$ cat config.mk
export PLATFORM = ihp-sg13g2
export DESIGN_NAME = fclk_enable_sequencer
export DESIGN_NICKNAME = d
export VERILOG_FILES = /design/src/rtl/fclk_enable_sequencer.sv
export SDC_FILE = /design/constraint.sdc
export NUM_CORES = 1
export LEC_CHECK = 0
export ABC_AREA = 1
export BUFFER_PORTS_ARGS = -buffer_cell sg13g2_buf_4
export CAP_MARGIN = 25
export CORE_MARGIN = 22
export CORE_UTILIZATION = 63
export DETAILED_ROUTE_END_ITERATION = 7
export PLACE_DENSITY_LB_ADDON = 0.3
export SYNTH_ARGS = -nofsm -noshare
export SYNTH_HDL_FRONTEND = slang
export SYNTH_SLANG_ARGS = --single-unit
$ cat constraint.sdc
create_clock -name CLK -period 2 [get_ports CLK]
set_input_delay 0.3 -clock CLK [delete_from_list [all_inputs] [get_ports CLK]]
set_output_delay 0.3 -clock CLK [all_outputs]
set_load 0.005 [all_outputs]
$ cat src/rtl/fclk_enable_sequencer.sv
// Round-robin sequencer for fabric clock buffer enables: one EN bit changes at a time,
// and each change is followed by a fixed settle interval before its ACK is updated.
module fclk_enable_sequencer #(
    parameter int unsigned NUM_CLK       = 4,
    parameter int unsigned SETTLE_CYCLES = 8
) (
    input  logic               CLK,
    input  logic               RST,
    input  logic [NUM_CLK-1:0] REQ,
    output logic [NUM_CLK-1:0] EN,
    output logic [NUM_CLK-1:0] ACK,
    output logic               BUSY
);

    localparam int unsigned PtrW = (NUM_CLK > 1) ? $clog2(NUM_CLK) : 1;
    typedef logic [PtrW-1:0] ptr_t;

    typedef enum logic [0:0] {StIdle, StSettle} state_t;

    state_t             state_q, state_d;
    logic [NUM_CLK-1:0] en_q, en_d;
    logic [NUM_CLK-1:0] ack_q, ack_d;
    ptr_t               ptr_q, ptr_d;
    ptr_t               sel_q, sel_d;
    logic [7:0]         cnt_q, cnt_d;

    logic [NUM_CLK-1:0] pending;
    logic               found;
    ptr_t               pick;

    // First pending domain at or above the pointer, wrapping at NUM_CLK-1.
    always_comb begin
        pending = REQ ^ en_q;
        found   = 1'b0;
        pick    = '0;
        for (int unsigned off = 0; off < NUM_CLK; off++) begin
            int unsigned idx;
            idx = (32'(ptr_q) + off) % NUM_CLK;
            if (!found && pending[ptr_t'(idx)]) begin
                found = 1'b1;
                pick  = ptr_t'(idx);
            end
        end
    end

    always_comb begin
        state_d = state_q;
        en_d    = en_q;
        ack_d   = ack_q;
        ptr_d   = ptr_q;
        sel_d   = sel_q;
        cnt_d   = cnt_q;
        unique case (state_q)
            StIdle: begin
                if (found) begin
                    en_d[pick] = ~en_q[pick];
                    sel_d      = pick;
                    cnt_d      = 8'(SETTLE_CYCLES - 1);
                    state_d    = StSettle;
                end
            end
            StSettle: begin
                if (cnt_q != 8'd0) begin
                    cnt_d = cnt_q - 8'd1;
                end else begin
                    ack_d[sel_q] = en_q[sel_q];
                    ptr_d        = (sel_q == ptr_t'(NUM_CLK - 1)) ? '0 : sel_q + ptr_t'(1);
                    state_d      = StIdle;
                end
            end
            default: state_d = StIdle;
        endcase
    end

    always_ff @(posedge CLK or posedge RST) begin
        if (RST) begin
            state_q <= StIdle;
            en_q    <= '0;
            ack_q   <= '0;
            ptr_q   <= '0;
            sel_q   <= '0;
            cnt_q   <= '0;
        end else begin
            state_q <= state_d;
            en_q    <= en_d;
            ack_q   <= ack_d;
            ptr_q   <= ptr_d;
            sel_q   <= sel_d;
            cnt_q   <= cnt_d;
        end
    end

    assign EN   = en_q;
    assign ACK  = ack_q;
    assign BUSY = (state_q == StSettle);

endmodule

* Yosys cells after proc, flatten, opt, wreduce, memory -nomap -nowiden
Index checks and enable logic that the tools add are counted.
Operators by class: add/subtract/negate cells 5, $mul 0, div/mod/pow operators 0, magnitude comparators 8, equal/unequal tests 3, shifts and indexed selects 0, mux-type cells 33, bitwise logic cells 4, reduce and logical (&&, ||, !) cells 12
Operator list (count):
- < comparator 2 x 3 -> 1 bit (second input constant) | 6
- 2-to-1 mux 8 bit | 2
- one-hot mux 8 bit (2 select lines) | 1
- 2-to-1 mux 1 bit | 14
- binary-select mux 1 bit (select 2 bit) | 6
- 2-to-1 mux 2 bit | 5
- bitwise mux 4 bit | 2
- nonzero test 8 bit | 1
- subtractor 8 x 1 -> 8 bit (second input constant) | 1
- AND reduction 2 bit | 3
- logical AND 1 bit | 5
- adder 2 x 1 -> 2 bit (second input constant) | 2
- adder 2 bit (second input constant) | 2
- demux 1 bit (select 2 bit) | 2
- >= comparator 2 x 1 -> 1 bit (second input constant) | 2
- XOR 4 bit | 1
- logical NOT 1 bit | 3
- NOT 1 bit | 3
- == test 2 bit (second input constant) | 1
- inequality test 2 x 1 -> 1 bit (second input constant) | 1
- inequality test 2 bit (second input constant) | 1
- one-hot mux 1 bit (2 select lines) | 1
Word-level totals: register bits 21, bits in latches 0, memory bits (writable) 0, memory bits (read-only) 0, input bits 6, word-level logic and storage cells 71, memories 0

* Depth between registers and ports, before layout
Gate-level depths: netlist of run 1.
depth after elaboration 18, mapped depth 14

* Worst setup path before layout of run 1
Ideal clock, no wire load.
path kind in2reg, start point input REQ[2], end point register en_q[0], in the netlist EN[0], library setup time 0.120 ns, arrival 1.128 ns, data required time 1.880 ns, setup slack 0.752 ns, stages on the path 12, buffers on the path 0, cells stage by stage inv_1 nand2_1 nand3_1 nand2_1 nand2_1 o21ai_1 nand2_1 nand3_1 nor2_2 nand2_2 nand2_1 nor2b_1
On the way: longest elaborated chain between the ends 18, elaborated cells on any way between the ends 33
Ends and longest elaborated chain:
- start, declared | line 9 | input logic [NUM_CLK-1:0] REQ,
- XOR 4 bit (*) | line 33 | pending = REQ ^ en_q;
- binary-select mux 1 bit (select 2 bit) | line 39 | if (!found && pending[ptr_t'(idx)]) begin
- 2-to-1 mux 1 bit (not written as such) | line 39
- 2-to-1 mux 1 bit | line 39
- logical NOT 1 bit | line 39
- logical AND 1 bit | line 39
- 2-to-1 mux 1 bit | line 39
- logical NOT 1 bit | line 39
- [... 2 more ...]
- logical NOT 1 bit | line 39
- logical AND 1 bit | line 39
- 2-to-1 mux 2 bit | line 39
- < comparator 2 x 3 -> 1 bit (not written as such) or >= comparator 2 x 1 -> 1 bit (tied branches) | line 56 | en_d[pick] = ~en_q[pick];
- logical AND 1 bit (not written as such) | line 56
- 2-to-1 mux 1 bit (not written as such) | line 56
- demux 1 bit (select 2 bit) | line 56
- bitwise mux 4 bit | line 56
- end signal, assigned | line 85 | en_q <= en_d;
- end, declared | line 21 | logic [NUM_CLK-1:0] en_q, en_d;
Mark *: on every way between the ends. The rest lies on a longest branch, timed or not. The select of a mux whose other input is x is not followed. A chain may end at the register's enable or synchronous reset.

* Worst setup path in the final report of run 1
start point register ptr_q[0], end point register en_q[0], in the netlist EN[0]
On the way: longest elaborated chain between the ends 17, elaborated cells on any way between the ends 35
Ends and longest elaborated chain:
- start, declared | line 23 | ptr_t ptr_q, ptr_d;
- start signal, assigned | line 87 | ptr_q <= ptr_d;
- branches (longest 17 deep; another with < comparator 2 x 3 -> 1 bit)
Several ways; the timed one is not identified. The select of a mux whose other input is x is not followed.

==> metrics.cfg, run 1 <==
[synthesis]
syn_inst=181
yosysSeqAreaShare_pct=42.35
synth.distinct_cells=23
netlist_area_sq_um=2429
ys_warn_count=1
synth_top_area_cell=dfrbpq_1
synthFlopType=dfrbpq_1
synth_top_area_share_pct=42.35
netlist_top_cells_count=nand2_1 (46), inv_1 (23), dfrbpq_1 (21), nand3_1 (16), nor2_1 (16)
synthTopCellsByArea=dfrbpq_1 (42%), nand2_1 (14%), nand3_1 (6.0%)
avgSynthCellArea_sq_um=13.42
ys_ff_latch=21
synth_nets=187
yosysMostFrequentCell=nand2_1

[worst_setup_path]
worstSetupEndpointType=flip-flop
critPathKind=reg2reg
arrival_ns=1.63
cp.required_ns=2.07
cp_max_fo=8
start_kind=flip-flop

[floorplan]
core_area_sq_um=3745
start_util_pct=64.87
fp-row-count=16
tapCellCount=0
die_y_um=106.1
die_w_um=106.1
die_area_sq_um=11260
ios=15

[timing]
period_needed_ns=1.554
setup_viol=0
fin_hold_ws_ns=0.2858
setup_tns_ns=0
finalCritPeriodShare_pct=77.72
timing.fmax_mhz=643.3
grt_setup_unrepaired=false
fin_skew_ns=0.01079
worst_slew_pin_slew_ns=0.2387
relSlewSlack_pct=90.48
final-hold-violation-count=0
drv_fanout=0
slew_viol_final=0

[route]
vias=1253
drt_wl_total_mm=4.302
drt-wirelength-per-cell_um=20.88
drtIter0Drc=57
drc=0
drtAntennaViolNets=0
first_pass_iters=4
avgViaCountPerCell=6.083

[global_routing]
grt_busiest_layer=Metal2
grt_overflow=0
grt_usage_pct=5.786
grt_util_metal3_pct=7.604
grt_max_degree=9
grt_pass1_wl_mm=7.041
grtUsagemetal4_pct=0
grt_util_metal2_pct=16.84
grt_pass1_vias=1188
antenna_found_initial=0

[cts]
path_clk_slew_ns=0.07
clock_path_buffers=2
h-tree-depth=2
cts_tree=done
cts_sinks=21
post-cts-setup-buffers=0
cts_made_buffers=5
cts_root_buf=buf_2
cts-resized-gates=0
postCtsHoldBufs=0
insertion_delay_ns=0.20

[finish]
nets=211
area_growth_pct=10.23
n_antenna_cell=0
drive_gt1_share_pct=18.45

[outcome]
status=completed

[placed_design]
dp_hpwl_mm=3.495
gp_congestion=0.4746
port_buffers=14

[flow_run]
cap_violations=0

[pwr]
power.leakage_uw=0.08447
pwr_density_cell_nw_per_um2=269.8
p_total_uw=722.6
peakVddDrop_uv=3464

[worst_hold_path]
hold_class=reg2reg

per-layer routing:
metal / share of wire [%] / wire length, um
Metal2: 56 / 2413
Metal3: 40 / 1707
Metal4: 4.2 / 181
Metal5: 0 / 0
cells by family after synthesis:
logic type	Yosys count	synth area share, %
and+or+nand+nor	99	34.28
DFF	21	42.35
xor gates and xnor gates	3	1.792
buffers and inverters	28	8.365
AOI/OAI and AO/OA	26	10.23
muxes	4	2.987
cell usage in the layout, fill, tap and decap left out, drive strengths merged:
cell type  netlist  routed
inv             27      30
mux2             4       4
a21o             2       2
buf              1      23
o21ai           13      13
nand2b           2       2
nor3             2       2
nor2            20      20
dfrbpq          21      21
nand3           16      16
a21oi            8       8
nand4            1       1
a22oi            3       3
nand2           54      54
xnor2            2       2
nand3b           1       1
nor2b            3       3
xor2             1       1
power by group:
| part | total [uW] | internal [uW] | switching [uW] |
|---|---|---|---|
| clock | 146 | 54.5 | 91.1 |
| sequential | 540 | 540 | 0 |
| combinational | 36.6 | 13.3 | 23.3 |
| total | 723 | 608 | 114 |
stage by stage:
stage / worst slack [ns] / area (sq um) / cells / utilization (%)
2_1_floorplan: 0.7520 / 2429 / 181 / -
3_5_place_dp: 0.4715 / 2616 / 198 / 69.86
3_3_place_gp: 0.5468 / 2616 / 198 / 69.86
6_report: 0.4455 / 2678 / 206 / 71.51
5_1_grt: 0.3192 / 2678 / 206 / 71.51
4_1_cts: 0.4645 / 2678 / 206 / 71.51
flip-flops by register name (all words and copies together) (netlist names):
register  cells
EN            4
ACK           4
BUSY          1
ptr_q         2
cnt_q         8
sel_q         2
final timing paths:
path,startpoint,to,slack (ns),depth (start not counted)
worst max-delay path,ptr_q[0]$_DFFE_PP0P_,EN[0]$_DFFE_PP0P_,0.45,11
worst max register to register,ptr_q[0]$_DFFE_PP0P_,EN[0]$_DFFE_PP0P_,0.45,11
worst min register to register,cnt_q[7]$_DFFE_PP0P_,cnt_q[7]$_DFFE_PP0P_,0.29,2
min in group asynchronous,RST,BUSY$_DFF_PP0_,0.37,2
worst min-delay path,cnt_q[7]$_DFFE_PP0P_,cnt_q[7]$_DFFE_PP0P_,0.29,2
max in group asynchronous,RST,ACK[2]$_DFFE_PP0P_,1.16,4
area by class of cell:
cell class / instances / area (sq um)
Multi-Input combinational cell: 132 / 1198
Fill cell: 168 / 1067
Sequential cell: 21 / 1029
Timing Repair Buffer: 18 / 232.2
Inverter: 27 / 157.9
Clock buffer: 5 / 45.36
Clock inverter: 3 / 16.33
critical path, cell delays in order, from the launching register on:
cell      delay [ns]
dfrbpq_1        0.21
buf_1           0.19
xnor2_1         0.22
inv_2           0.06
nand2_1         0.06
o21ai_1         0.05
nand2_1         0.06
nand3_1         0.23
nor2_2          0.14
nand2_2         0.07
nand2_1         0.04
nor2b_1         0.10
Power figures use the tool's default switching activity.
==> run 2, diff against run 1 <==
Settings changed: ABC_AREA 1 to 0, CORE_AREA set to 22 22 85 88, CORE_MARGIN 22 to not set, CORE_UTILIZATION 63 to not set, DIE_AREA set to 0 0 107 110.
Clock period 2 ns to 1.5 ns, I/O delays scaled along.
==> metrics.cfg, run 2 <==
[finish]
largest_register_ffs=8  ; unchanged
layout_commonest_cell=dfrbpq_1
fin_util_pct=55.23  ; -16 points
drive_gt1_share_pct=15.56  ; -2.9 points
n_fill_cell=214  ; +27%
regMostFlops=cnt_q
fin_area_sq_um=2232  ; -17%
area_growth_pct=16.04
nets=140  ; -34%
layout_common_cells=dfrbpq_1 (21), o21ai_1 (14), buf_4 (14)
n_antenna_cell=0  ; unchanged

[cts]
clock_path_buffers=2  ; unchanged
h-tree-depth=2  ; unchanged
cts_tree=done
cts_sinks=21  ; unchanged
insertion_delay_ns=0.20  ; about the same
cts_root_buf=buf_2
post-cts-setup-buffers=0  ; unchanged
postCtsHoldBufs=0  ; unchanged
cts_made_buffers=5  ; unchanged
cts-resized-gates=0  ; unchanged
path_clk_slew_ns=0.07  ; about the same

[global_routing]
grt_pass1_wl_mm=5.119  ; -27%
antenna_found_initial=0  ; unchanged
grt_max_degree=9  ; unchanged
grt_overflow=0  ; unchanged
grt_pass1_vias=886  ; -25%
grt_usage_pct=4.088  ; -1.7 points

[timing]
setup_tns_ns=0  ; unchanged
period_needed_ns=1.328  ; -0.2266 ns
setup_viol=0  ; unchanged
relSlewSlack_pct=88.12  ; -2.4 points
final-hold-violation-count=0  ; unchanged
grt_setup_unrepaired=false
timing.fmax_mhz=753.1  ; +17%
slew_viol_final=0  ; unchanged
drv_fanout=0  ; unchanged
worst_slew_pin_slew_ns=0.2978  ; +0.05908 ns
fin_hold_ws_ns=0.3150  ; +0.02919 ns
fin_skew_ns=0.007357  ; -0.003435 ns
finalCritPeriodShare_pct=88.53  ; +11 points

[worst_hold_path]
hold_depth=2  ; unchanged
hold_class=reg2reg

[pwr]
seqPwrFrac_pct=56.8  ; -18 points
pwr_density_cell_nw_per_um2=993.7  ; +270%
clkPwrFrac_pct=8.9  ; -11 points
power.leakage_uw=0.1261  ; +49%
p_sw_share_pct=29.48  ; +14 points
p_int_uw=1564  ; +160%
peakVddDrop_uv=4133  ; +19%
p_sw_uw=653.8  ; +470%
combPwrFrac_pct=34.3  ; +29 points

[flow_run]
cap_violations=0  ; unchanged

[synthesis]
avgSynthCellArea_sq_um=17.97  ; +34%
synth_top_area_share_pct=53.49  ; +11 points
ys_warn_count=1  ; unchanged
yosysSeqAreaShare_pct=53.49  ; +11 points
netlist_area_sq_um=1923  ; -21%
syn_inst=107  ; -41%
netlist_top_cells_count=dfrbpq_1 (21), o21ai_1 (14), nor2_1 (8)
synth_top_area_cell=dfrbpq_1
synthTopCellsByArea=dfrbpq_1 (53%), o21ai_1 (6.6%), mux2_1 (4.7%)
synthFlopType=dfrbpq_1
synth_nets=113  ; -40%
ys_ff_latch=21  ; unchanged
synth.distinct_cells=22  ; -4.3%
yosysMostFrequentCell=dfrbpq_1

[floorplan]
start_util_pct=47.60  ; -17 points
die_w_um=107  ; +0.85%
die_y_um=110  ; +3.7%
tapCellCount=0  ; unchanged
fp-row-count=17  ; +1
die_area_sq_um=11770  ; +4.6%
ios=15  ; unchanged
core_area_sq_um=4041  ; +7.9%

[route]
vias=837  ; -33%
avgViaCountPerCell=6.200  ; +1.9%
drt_wl_total_mm=3.095  ; -28%
first_pass_iters=4  ; unchanged
drtIter0Drc=100  ; +75%
drc=0  ; unchanged
drt-wirelength-per-cell_um=22.93  ; +9.8%
drtAntennaViolNets=0  ; unchanged

[placed_design]
dp_hpwl_mm=2.449  ; -30%
gp_congestion=0.4575  ; -3.6%
dpl_cell_area_sq_um=2170  ; -17%
port_buffers=14  ; unchanged

[worst_setup_path]
arrival_ns=1.43  ; -0.20 ns
start_kind=flip-flop
max_stage_delay_ns=0.31  ; +0.08 ns
cp.required_ns=1.60  ; -0.47 ns
r2r_cells=5  ; -6
worstSetupEndpointType=flip-flop
cp_max_fo=7  ; -1
slowest_stage=o21ai_1
crit_chain=xnor2_1 -> nand4_1 -> o21ai_1 -> nor3_1 -> a21o_1
critPathKind=reg2reg

[outcome]
status=completed

==> run 2: final cells by class <==
cell class                 instances  area (sq um)  area share (%)
clock buffer                       5         45.36           2.033
timing repair buffer              21         254.0           11.38
inverter                           5         27.22           1.220
multi-input combinational         80         860.0           38.54
sequential                        21          1029           46.10
clock inverter                     3         16.33          0.7317
==> run 2: cells by family after synthesis <==
kind of cell	after synthesis	share of synthesized area, %
AO/OA/AOI/OAI	27	14.72
XOR/XNOR	10	7.547
buffers and inverters	6	1.792
flip-flops	21	53.49
multiplexers	5	4.717
AND/OR/NAND/NOR	38	17.74
==> run 2: final timing paths <==
check	start	to	slack (ns)
setup reg to reg	EN[3]$_DFFE_PP0P_	cnt_q[2]$_DFFE_PP0P_	0.17
setup / recovery	EN[3]$_DFFE_PP0P_	cnt_q[2]$_DFFE_PP0P_	0.17
max in group asynchronous	RST	ptr_q[0]$_DFFE_PP0P_	0.86
hold / removal	cnt_q[7]$_DFFE_PP0P_	cnt_q[7]$_DFFE_PP0P_	0.32
hold reg to reg	cnt_q[7]$_DFFE_PP0P_	cnt_q[7]$_DFFE_PP0P_	0.32
min in group asynchronous	RST	sel_q[0]$_DFFE_PP0P_	0.33
==> run 2: critical path: cells and delay by family, from the launching register on <==
kind | cells | cell delay (ns)
compound gates | 2 | 0.43
xor+xnor | 1 | 0.25
flops | 1 | 0.24
simple gates | 2 | 0.32
==> run 2: routing by layer <==
metal	vias up	global-route usage [%]	wire length, um
Metal5	-	0	0
Metal4	0	0	35
Metal3	10	6.210	1280
Metal2	374	10.62	1779
Metal1	453	-	-
==> run 2: metrics by stage <==
step | setup slack, ns | total power (uW) | cells
2_1_floorplan | 0.3905 | 1741 | 107
3_3_place_gp | 0.1791 | 2020 | 127
3_5_place_dp | 0.1384 | 2045 | 127
4_1_cts | 0.1491 | 2239 | 135
5_1_grt | 0.001435 | 2360 | 135
6_report | 0.1721 | 2218 | 135
==> run 2: power groups by stage <==
stage	logic (uW)	registers [uW]	clock network [uW]
final	760	1260	197
after floorplan	510	1230	0
after detailed placement	763	1280	0
after global placement	749	1270	0
after CTS	771	1260	203
after global routing	852	1290	222
